**src/rtl/branch_predict_unit.sv**
```systemverilog
// ---------------------------------------------------------------------------
// branch_predict_unit
//
// This module resolves conditional branches in the execute stage and predicts
// them at fetch. Prediction uses a PC-indexed table of 2-bit saturating
// counters, and each legal resolve trains that table.
//
// Ports
//   clk, rstN       rising-edge clock, asynchronous active-low reset
//   fetch_valid     lookup request; fetch_pc selects the counter
//   pred_valid      registered lookup-valid, one cycle after fetch_valid
//   pred_taken      registered MSB of the looked-up counter
//   ex_valid/branch resolve request (both high); funct3 selects the compare
//   ex_pc           PC of the resolving branch, selects the counter to train
//   ex_rs1/ex_rs2   compare operands
//   ex_pred_taken   prediction that travelled down the pipe with the branch
//   branchType      funct3 on a legal resolve, else 0
//   takeBranch      combinational branch outcome
//   mispredict      combinational outcome != ex_pred_taken on a legal resolve
//   illegal_br      resolve with reserved funct3 (010/011)
//   br_count        saturating count of legal resolves
//   mispred_count   saturating count of mispredicts
//
// Configuration
//   BPU_STATS_EN    when defined, the two statistics counters exist.
//                   When it is undefined, both count ports are tied to zero.
// ---------------------------------------------------------------------------
module branch_predict_unit #(
  parameter int XLEN   = 32,
  parameter int IDX_W  = 6,
  parameter int PC_LSB = 2
) (
  input  logic            clk,
  input  logic            rstN,
  input  logic            fetch_valid,
  input  logic [XLEN-1:0] fetch_pc,
  output logic            pred_valid,
  output logic            pred_taken,
  input  logic            ex_valid,
  input  logic            branch,
  input  logic [2:0]      funct3,
  input  logic [XLEN-1:0] ex_pc,
  input  logic [XLEN-1:0] ex_rs1,
  input  logic [XLEN-1:0] ex_rs2,
  input  logic            ex_pred_taken,
  output logic [2:0]      branchType,
  output logic            takeBranch,
  output logic            mispredict,
  output logic            illegal_br,
  output logic [31:0]     br_count,
  output logic [31:0]     mispred_count
);

  localparam int DEPTH = 1 << IDX_W;

  logic [1:0]       r_table [DEPTH];
  logic             r_predValid;
  logic             r_predTaken;

  logic [IDX_W-1:0] w_fetchIdx;
  logic [IDX_W-1:0] w_exIdx;
  logic             w_resolve;
  logic             w_illegalCode;
  logic             w_legal;
  logic             w_eq;
  logic             w_lt;
  logic             w_ltu;
  logic             w_outcome;
  logic             w_unusedPcBits;

  assign w_fetchIdx = fetch_pc[PC_LSB+IDX_W-1:PC_LSB];
  assign w_exIdx    = ex_pc[PC_LSB+IDX_W-1:PC_LSB];

  // PC bits outside the index are ignored on purpose; aliasing is allowed.
  assign w_unusedPcBits = ^{fetch_pc, ex_pc};

  // Codes 010 and 011 are reserved. They flag illegal_br and must not
  // train the table or bump the statistics.
  assign w_resolve     = ex_valid & branch;
  assign w_illegalCode = (funct3[2:1] == 2'b01);
  assign w_legal       = w_resolve & ~w_illegalCode;

  assign w_eq  = (ex_rs1 == ex_rs2);
  assign w_lt  = ($signed(ex_rs1) < $signed(ex_rs2));
  assign w_ltu = (ex_rs1 < ex_rs2);

  // funct3[0] inverts the base compare (BNE/BGE/BGEU).
  always_comb begin
    w_outcome = 1'b0;
    case (funct3)
      3'b000:  w_outcome = w_eq;
      3'b001:  w_outcome = ~w_eq;
      3'b100:  w_outcome = w_lt;
      3'b101:  w_outcome = ~w_lt;
      3'b110:  w_outcome = w_ltu;
      3'b111:  w_outcome = ~w_ltu;
      default: w_outcome = 1'b0;
    endcase
  end

  assign branchType = w_legal ? funct3 : 3'b000;
  assign takeBranch = w_legal & w_outcome;
  assign mispredict = w_legal & (w_outcome != ex_pred_taken);
  assign illegal_br = w_resolve & w_illegalCode;

  // Counter table. Reset sets every entry to weakly-not-taken.
  // Training saturates at both ends.
  always_ff @(posedge clk or negedge rstN) begin
    if (!rstN) begin
      for (int i = 0; i < DEPTH; i++) begin
        r_table[i] <= 2'b01;
      end
    end else if (w_legal) begin
      if (w_outcome) begin
        if (r_table[w_exIdx] != 2'b11) begin
          r_table[w_exIdx] <= r_table[w_exIdx] + 2'd1;
        end
      end else begin
        if (r_table[w_exIdx] != 2'b00) begin
          r_table[w_exIdx] <= r_table[w_exIdx] - 2'd1;
        end
      end
    end
  end

  // The lookup samples the table before this edge's training lands.
  // A same-index lookup and update therefore returns the old counter.
  always_ff @(posedge clk or negedge rstN) begin
    if (!rstN) begin
      r_predValid <= 1'b0;
      r_predTaken <= 1'b0;
    end else begin
      r_predValid <= fetch_valid;
      if (fetch_valid) begin
        r_predTaken <= r_table[w_fetchIdx][1];
      end
    end
  end

  assign pred_valid = r_predValid;
  assign pred_taken = r_predTaken;

`ifdef BPU_STATS_EN
  logic [31:0] r_brCount;
  logic [31:0] r_mispredCount;

  // Both counters stick at all-ones rather than wrapping.
  always_ff @(posedge clk or negedge rstN) begin
    if (!rstN) begin
      r_brCount      <= 32'h0;
      r_mispredCount <= 32'h0;
    end else if (w_legal) begin
      if (r_brCount != 32'hFFFF_FFFF) begin
        r_brCount <= r_brCount + 32'd1;
      end
      if (mispredict && (r_mispredCount != 32'hFFFF_FFFF)) begin
        r_mispredCount <= r_mispredCount + 32'd1;
      end
    end
  end

  assign br_count      = r_brCount;
  assign mispred_count = r_mispredCount;
`else
  assign br_count      = 32'h0;
  assign mispred_count = 32'h0;
`endif

endmodule
```
**config.mk**
```make
export PLATFORM = ihp-sg13g2
export DESIGN_NAME = branch_predict_unit
export DESIGN_NICKNAME = d
export VERILOG_FILES = /design/src/rtl/branch_predict_unit.sv
export SDC_FILE = /design/constraint.sdc
export NUM_CORES = 1
export LEC_CHECK = 0
export BUFFER_PORTS_ARGS = -buffer_cell sg13g2_buf_2
export CAP_MARGIN = 20
export CORE_ASPECT_RATIO = 0.6
export CORE_MARGIN = 20
export CORE_UTILIZATION = 59
export CTS_BUF_LIST = sg13g2_buf_8
export CTS_CLUSTER_SIZE = 8
export DETAILED_ROUTE_END_ITERATION = 10
export PLACE_DENSITY = 0.84
export SLEW_MARGIN = 30
export SYNTH_ARGS = -nofsm -noshare
export SYNTH_HDL_FRONTEND = slang
export SYNTH_SLANG_ARGS = --single-unit
```
**constraint.sdc**
```tcl
create_clock -name clk -period 2.8 [get_ports clk]
set_input_delay 0.28 -clock clk [delete_from_list [all_inputs] [get_ports clk]]
set_output_delay 0.28 -clock clk [all_outputs]
set_load 0.02 [all_outputs]
```
==> results.md, run 1 <==
* Status: finished with violations
* Violated checks: fanout limit
* Top cells by area in the synthesized netlist: sg13g2_dfrbpq_1 (35%), sg13g2_mux2_1 (16%), sg13g2_mux4_1 (7.1%)
* Overall Power at 5650 uW
* Maximum capacitance violations at 0
* Leading area contributor after synthesis: sg13g2_dfrbpq_1
* Pins over their fanout limit at 1
* Synth Cell Area at 18,300 sq um
* Total of fill cells in the finished design at about 1,400
* Total length of routed Metal4 wires at 1.84 mm
* Net count reported at finish at 1,402
* Final instance area at 20,100 sq um
* Maximum VDD drop at 3.76 mV
* Number of distinct library cells after synthesis at 39
* Die Footprint at 47,200 sq um
* Remaining max-slew budget at the tightest pin at between 70% and 80%
* WP data arrival at 2.61 ns
* Violation count after the first detailed-route iteration at between 400 and 500
* Final Cycle Share at 86.9%
* Share of final-layout standard cells stronger than drive strength 1 at 16.6%
* CTS buffer count at just under 50
* Critical Path Max Stage Delay at ~0.25 ns
* Class of the tightest hold or removal check: in2reg
* Number of input and output port buffers inserted at 92
* Min cycle time layout at 2.43 ns
* Synthesized area divided by synthesized cell count at 17.1 sq um
* CTS tree: done
* Initial antenna violation count at 0
* Clock transition at the registers of the reported paths at 0.02 ns
* Cell with the most instances on the worst path: sg13g2_buf_1
* Number of levels the H-tree was split into at 5
* Most used flip-flop cell after synthesis: sg13g2_dfrbpq_1
* Most used cells in the layout excluding fill and tap cells: sg13g2_mux2_1 (166), sg13g2_dfrbpq_1 (130), sg13g2_buf_1 (110)
* Leakage dissipation at approximately 0.75 uW
* First-pass GRT wire length at 62.7 mm
* Metal2 Wirelength at 19.8 mm
* Mean number of vias per cell at roughly 6.6
* Number of sinks handled by clock tree synthesis at 130
* CTS Root Cell: sg13g2_buf_8
* Number of top-level design ports at 209
* Post-Place Cell Area at approximately 19,000 sq um
* Total congestion overflow at 0
* Maximum buffer depth of the clock tree at 3
* CP Capture Type: register
* Combinational Power Share at between 10% and 20%
* Startpoint type of the worst setup path: input pin
* Worst clock skew at slightly below 0.01 ns
* Hold-fix buffers at CTS at 0
* Final design utilization at approximately 67%
* Avg WL per Cell at ~33 microns
* Cell Pwr Density at 281 nW/um^2
* Amount of wire on Metal3 after detailed routing at 19.7 mm
* Row cnt at 35
* Pre-antenna DRT Iters at 5
* Post-CTS resize count at 0
* Clock network fraction of total power at about a third
* Total DRC errors in the routed layout at 0
* Total count of max-transition violations in the final report at 0
* Signed area change from the synthesized netlist to the final layout at 10.1%
* Y dimension of the die at 176 microns
* Fin. Hold Viols at 0
* Critical Path RT at 2.98 ns
* Final setup viols at 0
* Net switching fraction of the power at 21.3%
* TNS Setup at 0 ns
* Post-detail-place hpwl at 32.9 mm
* Internal power of the cells at 4450 uW
* Slew at the pin closest to its max-slew limit at 0.505 ns
* Post-CTS Repair Setup Buffers at 0
* RD Place Congestion at 0.513
* NetSw at around 1200 uW
* Fraction of power consumed by sequential logic at 50.2%
* Synth warnings at 1
* Worst skew pair latency at about 0.3 ns
* Flip-flop and latch count after synthesis at 130
* Total Routing Usage GR at 11.5%
* # diodes at 0
* Overall routed net length at 41.5 mm
* Setup repair after global routing missed its margin: false
* Initial standard-cell utilization of the core at 60.9%
* Peak fanout along the critical path at 8
* Number of well taps at 0
* Cell count after synthesis at between 1,000 and 1,500
* Post-route ant nets at 0
* Placeable core area at 30,000 sq um
* Area share of the leading cell type in the synthesized netlist at 34.8%
* Worst-path cell with the longest stage delay: sg13g2_mux4_1
* Portion of the post-synthesis area used by sequential elements at 34.8%
* Final Non-Filler Cells at approximately 1,300
* Cell chain of the critical path: buf_2 -> buf_1 -> inv_1 -> nor2_1 -> a221oi_1 -> o21ai_1 -> o21ai_1 -> mux4_1 -> nor2b_1 -> nor2_1 -> xnor2_1 -> buf_1 -> buf_1 -> mux2_1
* Most common library cell in the layout ignoring fill and taps: sg13g2_mux2_1
* Via count of the first global-routing pass at 8,676
* Die span in x at approximately 270 microns
* Total vias in the final route at 8,301
* Maximum number of pins on one net before global-route repair at 17
* Upper clock frequency limit at 411 MHz
* Critical path class: in2reg
* DP Cell Count at around 1,200
registers in the layout, summed over array words and instances, names as in the netlist:
name        cells
pred_taken      1
pred_valid      1
r_table       128
cell families after synthesis:
kind of cell    synth area share (%)
compound gates                  6.44
xor+xnor                        1.83
buf+inv                         10.1
flops                           34.8
mux                             27.7
other cells                   0.0397
simple gates                    19.1
Yosys cell counts, types with 21 or more instances:
master,count
sg13g2_inv_1,36
sg13g2_nor2b_1,73
sg13g2_mux4_1,34
sg13g2_mux2_2,38
sg13g2_o21ai_1,40
sg13g2_mux2_1,166
sg13g2_dfrbpq_1,130
sg13g2_nand2b_1,48
sg13g2_nor2_1,73
sg13g2_nor3_1,44
sg13g2_a221oi_1,23
sg13g2_buf_1,104
sg13g2_and2_1,59
sg13g2_a21oi_1,21
sg13g2_nand2_1,43
worst max-delay path: cells and delay by family:
kind / cells / cell delay, ns
xor gates and xnor gates: 1 / 0.17
buffers and inverters: 5 / 1.00
and+or+nand+nor: 3 / 0.41
AOI/OAI and AO/OA: 3 / 0.37
muxes: 2 / 0.39
per-stage QoR:
stage / hold slack, ns / setup slack [ns]
2_1_floorplan: 0.297 / 0.634
3_3_place_gp: 0.307 / 0.213
3_5_place_dp: 0.307 / 0.149
4_1_cts: 0.0685 / 0.396
5_1_grt: 0.0603 / 0.195
6_report: 0.0812 / 0.368
power by group through the flow:
stage | sequential (uW) | combinational, uW | clock, uW
2_1_floorplan | 2820 | 762 | 0
3_3_place_gp | 2850 | 836 | 0
3_5_place_dp | 2850 | 856 | 0
4_1_cts | 2840 | 861 | 1920
5_1_grt | 2850 | 945 | 2010
6_report | 2840 | 881 | 1930
final timing paths:
kind,start,endpoint,slack [ns],cells after the start
setup / recovery,ex_pc[2],r_table[47]$_DFFE_PN0P_,0.37,14
hold / removal,fetch_valid,pred_valid$_DFF_PN0_,0.08,1
setup reg to reg,r_table[97]$_DFFE_PN0P_,r_table[47]$_DFFE_PN0P_,0.65,11
hold reg to reg,pred_taken$_DFFE_PN0P_,pred_taken$_DFFE_PN0P_,0.31,1
max in group asynchronous,rstN,r_table[115]$_DFFE_PN0P_,1.78,4
min in group asynchronous,rstN,r_table[61]$_DFFE_PN0P_,0.24,1
per-layer routing:
layer	share of wire, %	up-vias	GRT usage [%]
Metal1	-	4149	-
Metal2	48	3809	26.5
Metal3	48	330	20.1
Metal4	4.4	13	0.140
Metal5	0.20	-	0
cell type report:
class | count | area, sq um | share of cell area (%)
Tie cell | 64 | 464 | 2.31
Inverter | 37 | 203 | 1.01
Multi-Input combinational cell | 764 | 10100 | 50.0
Clock inverter | 2 | 10.9 | 0.0541
Sequential cell | 130 | 6370 | 31.6
Timing Repair Buffer | 219 | 1870 | 9.26
Clock buffer | 49 | 1160 | 5.74
No activity file was read; power rests on OpenSTA's default activity.
==> run 2, diff against run 1 <==
--- a/config.mk
+++ b/config.mk
@@ -8,6 +8,6 @@
 export BUFFER_PORTS_ARGS = -buffer_cell sg13g2_buf_2
-export CAP_MARGIN = 20
+export CAP_MARGIN = 5
 export CORE_ASPECT_RATIO = 0.6
 export CORE_MARGIN = 20
-export CORE_UTILIZATION = 59
+export CORE_UTILIZATION = 63
 export CTS_BUF_LIST = sg13g2_buf_8
@@ -15,3 +15,3 @@
 export DETAILED_ROUTE_END_ITERATION = 10
-export PLACE_DENSITY = 0.84
+export PLACE_DENSITY = 0.89
 export SLEW_MARGIN = 30
==> constraint.sdc (replaced) <==
create_clock -name clk -period 3.2 [get_ports clk]
set_input_delay 0.16 -clock clk [delete_from_list [all_inputs] [get_ports clk]]
set_output_delay 0.16 -clock clk [all_outputs]
set_load 0.02 [all_outputs]
==> results.md, run 2 (same netlist as run 1, synthesis figures left out) <==
* Clock network fraction of total power at around 34%
* Violation count after the first detailed-route iteration at 492
* Setup repair after global routing missed its margin: false
* Total vias in the final route at about 8,300
* Metal4 Usage GRT at 0.282%
* CP Capture Type: register
* Internal power of the cells at between 3000 and 4000 uW
* Pins over their fanout limit at 1
* Pre-CTS setup slack at around 0.44 ns
* Total count of max-transition violations in the final report at 0
* Total DRC errors in the routed layout at 0
* Number of input and output port buffers inserted at 92
* Via count of the first global-routing pass at 8,541
* CTS tree: done
* Initial standard-cell utilization of the core at between 60% and 70%
* Worst clock skew at between 0.007 and 0.008 ns
* DP Cell Count at roughly 1,200
* Cell with the most instances on the worst path: sg13g2_buf_1
* Maximum number of pins on one net before global-route repair at 17
* Buffering stage count on the worst path with inverters included at 5
* Fin. Hold Viols at 0
* Remaining max-slew budget at the tightest pin at 82.9%
* Startpoint type of the worst setup path: input pin
* Upper clock frequency limit at ~380 MHz
* Status: finished with violations
* Critical path class: in2reg
* Worst-path cell with the longest stage delay: sg13g2_nor2b_1
* Post-layout worst setup margin at 0.588 ns
* Max reg flops at 128
* Post-route ant nets at 0
* RD Place Congestion at 0.516
* Fraction of power consumed by sequential logic at between 50% and 60%
* Total of fill cells in the finished design at 1,268
* Number of sinks handled by clock tree synthesis at between 100 and 150
* CTS Root Cell: sg13g2_buf_8
* Avg WL per Cell at around 33 microns
* Most common library cell in the layout ignoring fill and taps: sg13g2_mux2_1
* Post-CTS resize count at 0
* Violated checks: fanout limit
* CTS buffer count at 49
* WP data arrival at about 2.8 ns
* Post-detail-place hpwl at 33.1 mm
* Cell chain of the critical path: buf_2 -> buf_1 -> nor2b_1 -> a221oi_1 -> a21o_1 -> nand4_1 -> nand4_1 -> nand4_1 -> buf_1 -> nand2b_1 -> buf_1 -> buf_1 -> and2_1 -> mux2_1 -> mux2_1
* Final setup viols at 0
* Register bank with the most flops: r_table
* Number of top-level design ports at 209
* Total congestion overflow at 0
* Placeable core area at 28,200 sq um
* Die span in x at 260 microns
* Min cycle time layout at 2.61 ns
* Overall routed net length at 41.5 mm
* Total Routing Usage GR at roughly 12%
* Post-Place Cell Area at between 15,000 and 20,000 sq um
* Die Footprint at 44,700 sq um
* Critical Path RT at 3.38 ns
* Gate family responsible for the most delay along the worst path: simple AND/OR/NAND/NOR gates
* Metal3 usage in global routing at 20.7%
* Leakage dissipation at 0.644 uW
* TNS Setup at 0 ns
* Final instance area at 19,900 sq um
* Cell Pwr Density at 247 nW/um^2
* Share of final-layout standard cells stronger than drive strength 1 at 16.0%
* Number of levels the H-tree was split into at 5
* Final Non-Filler Cells at 1,248
* First-pass GRT wire length at 62.4 mm
* Net count reported at finish at 1,385
* # diodes at 0
* Signed area change from the synthesized netlist to the final layout at 8.91%
* Most used cells in the layout excluding fill and tap cells: sg13g2_mux2_1 (166), sg13g2_dfrbpq_1 (130), sg13g2_buf_1 (102)
* Clock transition at the registers of the reported paths at 0.02 ns
* Net switching fraction of the power at 21.2%
* Critical Path Max Stage Delay at 0.40 ns
* Combinational Power Share at between 10% and 20%
* Fraction of Metal2 tracks used by global routing at between 20% and 30%
* Row cnt at 34
* Final design utilization at 70.7%
* Final Cycle Share at between 80% and 90%
* Maximum capacitance violations at 0
* Maximum VDD drop at between 3 and 4 mV
* Pre-antenna DRT Iters at 5
* Maximum buffer depth of the clock tree at 3
* Peak fanout along the critical path at 8
* Y dimension of the die at around 170 microns
* Mean number of vias per cell at around 6.7
* NetSw at 1040 uW
* Peak-usage layer in the global routing report: Metal2
* Slew at the pin closest to its max-slew limit at approximately 0.43 ns
* Class of the tightest hold or removal check: in2async
* Initial antenna violation count at 0
* Worst skew pair latency at 0.30 ns
* Number of well taps at 0
-- run 2: per-stage QoR --
step | hold WS (ns) | power [uW]
4_1_cts | 0.0841 | 4890
3_5_place_dp | 0.267 | 3220
3_3_place_gp | 0.264 | 3190
6_report | 0.0870 | 4910
2_1_floorplan | 0.192 | 3140
5_1_grt | 0.0809 | 5050
-- run 2: what timing repair did --
action | in CTS | in global routing
hold buffers | 1 | 0
endpoints found under the hold margin | 1 | 0
setup buffers | 0 | 0
-- run 2: worst register-to-register path, delay by kind of cell, from the launching register on --
family                 cells  stage delay, ns
AOI/OAI and AO/OA          2            0.24
buffers and inverters      4            0.67
DFF                        1            0.19
muxes                      2            0.34
and+or+nand+nor            5            0.79
-- run 2: final cells by class --
type	count	area [sq um]	area share (%)
tie	64	464	2.33
sequential	130	6370	32.0
inverter	37	203	1.02
clock inverter	2	10.9	0.0546
timing repair buffer	202	1650	8.31
multi-input combinational	764	10100	50.5
clock buffer	49	1160	5.80
-- run 2: metal layers --
metal / vias up / part of all wire, % / wire length (microns)
Metal2: 3803 / 47 / 19600
Metal4: 31 / 5.2 / 2170
Metal1: 4103 / - / -
Metal5: - / 0.76 / 314
Metal3: 412 / 47 / 19400
-- run 2: final timing paths --
path                       slack [ns]  cells past startpoint                   start                  endpoint
max                              0.59                     15                ex_pc[3]  r_table[108]$_DFFE_PN1P_
min                              0.09                      1                    rstN   r_table[42]$_DFFE_PN1P_
min reg2reg                      0.31                      1  pred_taken$_DFFE_PN0P_    pred_taken$_DFFE_PN0P_
max in group asynchronous        2.23                      5                    rstN    r_table[0]$_DFFE_PN1P_
max reg2reg                      0.84                     13  r_table[6]$_DFFE_PN1P_  r_table[108]$_DFFE_PN1P_
min in group clk                 0.21                      3             fetch_pc[7]    pred_taken$_DFFE_PN0P_
-- run 2: power by group through the flow --
stage | Combinational [uW] | Sequential (uW) | Clock (uW)
4_1_cts | 722 | 2480 | 1680
3_5_place_dp | 716 | 2500 | 0
3_3_place_gp | 695 | 2490 | 0
2_1_floorplan | 666 | 2470 | 0
6_report | 741 | 2490 | 1690
5_1_grt | 789 | 2500 | 1760
==> run 3, diff against run 2 <==
- ABC_AREA: unset -> 1
- CORE_UTILIZATION: 63 -> 53
- PLACE_DENSITY: 0.89 -> 0.81
- clock period: 3.2 -> 2.38 ns (I/O delays scaled with it)
==> results.md, run 3 <==
* Hold-fix buffers at CTS at 1
* Post-layout worst setup margin at roughly 0.15 ns
* Register bank with the most flops: r_table
* Cell chain of the critical path: buf_2 -> inv_1 -> nor2_1 -> nand2_1 -> buf_2 -> nor2_1 -> nor4_1 -> a21oi_1 -> nor4_1 -> nand2_2 -> nand2b_1 -> nand3_1 -> nand2_2 -> buf_4 -> buf_1 -> nand3_1 -> nand2_1 -> nand2_1
* Top cells by area in the synthesized netlist: sg13g2_dfrbpq_1 (37%), sg13g2_nand2_1 (14%), sg13g2_nand3_1 (8.1%)
* Synth warnings at 1
* Area share of the leading cell type in the synthesized netlist at 37.2%
* Worst-path cell with the longest stage delay: sg13g2_nor4_1
* Row cnt at 36
* Final setup viols at 0
* Critical path class: in2reg
* Startpoint type of the worst setup path: input pin
* Min cycle time layout at 2.23 ns
* Internal reg-to-reg setup slack at 0.27 ns
* Overall routed net length at around 42 mm
* Source of the worst register-to-register timing path: r_table[77]$_DFFE_PN0P_
* Post-route ant nets at 0
* Remaining max-slew budget at the tightest pin at between 80% and 90%
* Maximum VDD drop at just over 7 mV
* Gate family responsible for the most delay along the worst path: simple AND/OR/NAND/NOR gates
* WP data arrival at 2.40 ns
* Number of sinks handled by clock tree synthesis at 130
* Pre-antenna DRT Iters at 7
* Buffering stage count on the worst path with inverters included at 5
* Critical Path Max Stage Delay at 0.29 ns
* Total DRC errors in the routed layout at 0
* Class of the tightest hold or removal check: in2reg
* Cell with the most instances on the worst path: sg13g2_nand2_1
* Most numerous cell in the Yosys netlist: sg13g2_nand2_1
* Clock transition at the registers of the reported paths at approximately 0.02 ns
* Cell Pwr Density at 333 nW/um^2
* Synthesized area divided by synthesized cell count at between 10 and 15 sq um
* Worst clock skew at 0.00779 ns
* Pins over their fanout limit at 1
* First-pass GRT wire length at roughly 65 mm
* Number of well taps at 0
* Total vias in the final route at 9,789
* Worst skew pair latency at 0.30 ns
* Maximum capacitance violations at 0
* Violation count after the first detailed-route iteration at 714
* Leakage dissipation at 0.871 uW
* Mean number of vias per cell at 6.24
* Number of distinct library cells after synthesis at 35
* Y dimension of the die at 179 microns
* Slew at the pin closest to its max-slew limit at ~0.28 ns
* Critical Path RT at 2.55 ns
* RD Place Congestion at about 0.57
* Post-CTS resize count at 0
* Avg WL per Cell at 26.7 microns
* Final Cycle Share at between 90 and 100%
* Most used cells in the layout excluding fill and tap cells: sg13g2_nand2_1 (325), sg13g2_nor2_1 (161), sg13g2_nand3_1 (153)
* Upper clock frequency limit at 449 MHz
* # diodes at 0
* Max reg flops at 128
* Most common library cell in the layout ignoring fill and taps: sg13g2_nand2_1
* Post-detail-place hpwl at 33.3 mm
* Number of levels the H-tree was split into at 5
* CTS buffer count at 49
* Post-CTS Repair Setup Buffers at 0
* Number of input and output port buffers inserted at 92
* Number of cell instances on the worst register-to-register path at 13
* Net count reported at finish at 1,705
* Maximum number of pins on one net before global-route repair at 17
* Leading area contributor after synthesis: sg13g2_dfrbpq_1
* Worst reg2reg endpoint: r_table[24]$_DFFE_PN1P_
* End of the worst hold path: pred_taken$_DFFE_PN0P_
* Total Routing Usage GR at about 11%
* Violated checks: fanout limit
* Peak fanout along the critical path at 8
* Pre-CTS setup slack at -0.0735 ns
* Post-Place Cell Area at 17,900 sq um
* Synth Cell Area at 17,100 sq um
* CTS Root Cell: sg13g2_buf_8
* CTS tree: done
* Die span in x at between 200 and 300 microns
* Status: finished with violations
* Signed area change from the synthesized netlist to the final layout at 11.5%
* Share of final-layout standard cells stronger than drive strength 1 at 14.4%
* Most used flip-flop cell after synthesis: sg13g2_dfrbpq_1
* Most numerous cell types in the synthesized netlist: sg13g2_nand2_1 (325), sg13g2_nor2_1 (161), sg13g2_nand3_1 (153)
* Portion of the post-synthesis area used by sequential elements at 37.2%
* Via count of the first global-routing pass at 9,725
* Die Footprint at 48,800 sq um
* Cell count after synthesis at between 1,000 and 1,500
* Total count of max-transition violations in the final report at 0
* Fin. Hold Viols at 0
* Hold Path Origin: fetch_pc[7]
* Flip-flop and latch count after synthesis at 130
* Final instance area at ~19,000 sq um
* Initial antenna violation count at 0
* Initial standard-cell utilization of the core at 54.3%
* Maximum buffer depth of the clock tree at 3
* Total congestion overflow at 0
* Number of top-level design ports at 209
* CP Capture Type: register
* Placeable core area at 31,500 sq um
* Number of cells on the worst hold path at 4
* Setup repair after global routing missed its margin: false
==> run 3: cell count changes in the layout (fill, tap and decap cells not counted), moves of 20 or more <==
cell             delta
sg13g2_nand2_1    +282
sg13g2_mux2_1     -166
sg13g2_nand3_1    +136
sg13g2_nor2_1      +88
sg13g2_nor2b_1     -66
sg13g2_nand4_1     +59
sg13g2_inv_1       +52
sg13g2_and2_1      -50
sg13g2_a21oi_1     +45
sg13g2_mux2_2      -38
sg13g2_mux4_1      -34
sg13g2_nand2b_1    -28
sg13g2_nor3_1      -27
sg13g2_a22oi_1     +20
==> run 3: cells by family after synthesis <==
| logic type | after synthesis | share of synthesized area [%] |
|---|---|---|
| xor gates and xnor gates | 1 | 0.0847 |
| AOI/OAI and AO/OA | 161 | 9.28 |
| DFF | 130 | 37.2 |
| buffers and inverters | 252 | 14.3 |
| and+or+nand+nor | 809 | 39.1 |
| other | 1 | 0.0423 |
==> run 3: metal layers <==
layer   track usage [%]  up-vias  wire length [microns]
Metal5            0.248        -                    390
Metal4            0.409       20                   2740
Metal3             19.7      537                  19600
Metal2             25.6     4323                  19100
Metal1                -     4909                      -
==> run 3: report_power, final <==
group	switching [uW]	total (uW)	internal, uW
clock	751	2260	1510
sequential	73.4	3230	3160
combinational	577	878	301
total	1400	6370	4960
==> run 3: worst max path at each step <==
| stage | start | endpoint | slack, ns | cells past startpoint |
|---|---|---|---|---|
| floorplan | ex_pc[3] | r_table[101]$_DFFE_PN0P_ | 0.73 | 18 |
| global placement | ex_pc[3] | r_table[25]$_DFFE_PN0P_ | 0.05 | 18 |
| detailed placement | ex_pc[3] | r_table[21]$_DFFE_PN0P_ | -0.07 | 18 |
| CTS | ex_pc[3] | r_table[24]$_DFFE_PN1P_ | 0.24 | 18 |
| global route | ex_pc[3] | r_table[24]$_DFFE_PN1P_ | 0.005 | 18 |
| finish | ex_pc[3] | r_table[24]$_DFFE_PN1P_ | 0.15 | 18 |
==> run 3: worst register-to-register path: stages, from the launching register on <==
cell and delay, ns:
sg13g2_dfrbpq_1 0.22, sg13g2_a22oi_1 0.12, sg13g2_nand4_1 0.24, sg13g2_a21oi_1 0.17
sg13g2_nand3_1 0.10, sg13g2_nor4_1 0.22, sg13g2_nand2b_1 0.15, sg13g2_nand2_2 0.07
sg13g2_nand2_2 0.09, sg13g2_buf_4 0.15, sg13g2_buf_1 0.17, sg13g2_nand3_1 0.15
sg13g2_nand2_1 0.06, sg13g2_nand2_1 0.06
==> run 3: metrics by stage <==
step                cells  utilization, %  total power (uW)  hold WS, ns  setup TNS (ns)
finish               1568            60.6              6370        0.118               0
global route         1568            60.6              6580        0.118               0
CTS                  1568            60.6              6340        0.103               0
detailed placement   1516            56.9              4100        0.232           -2.70
global placement     1516            56.9              4070        0.232               0
floorplan            1417               -              3900        0.151               0
==> run 3: final cells by class <==
cell class | count | area, sq um
Timing Repair Buffer | 244 | 2180
Clock buffer | 49 | 1160
Inverter | 108 | 635
Tie cell | 64 | 464
Multi-Input combinational cell | 971 | 8310
Sequential cell | 130 | 6370
Fill cell | 1733 | 12400
Clock inverter | 2 | 10.9
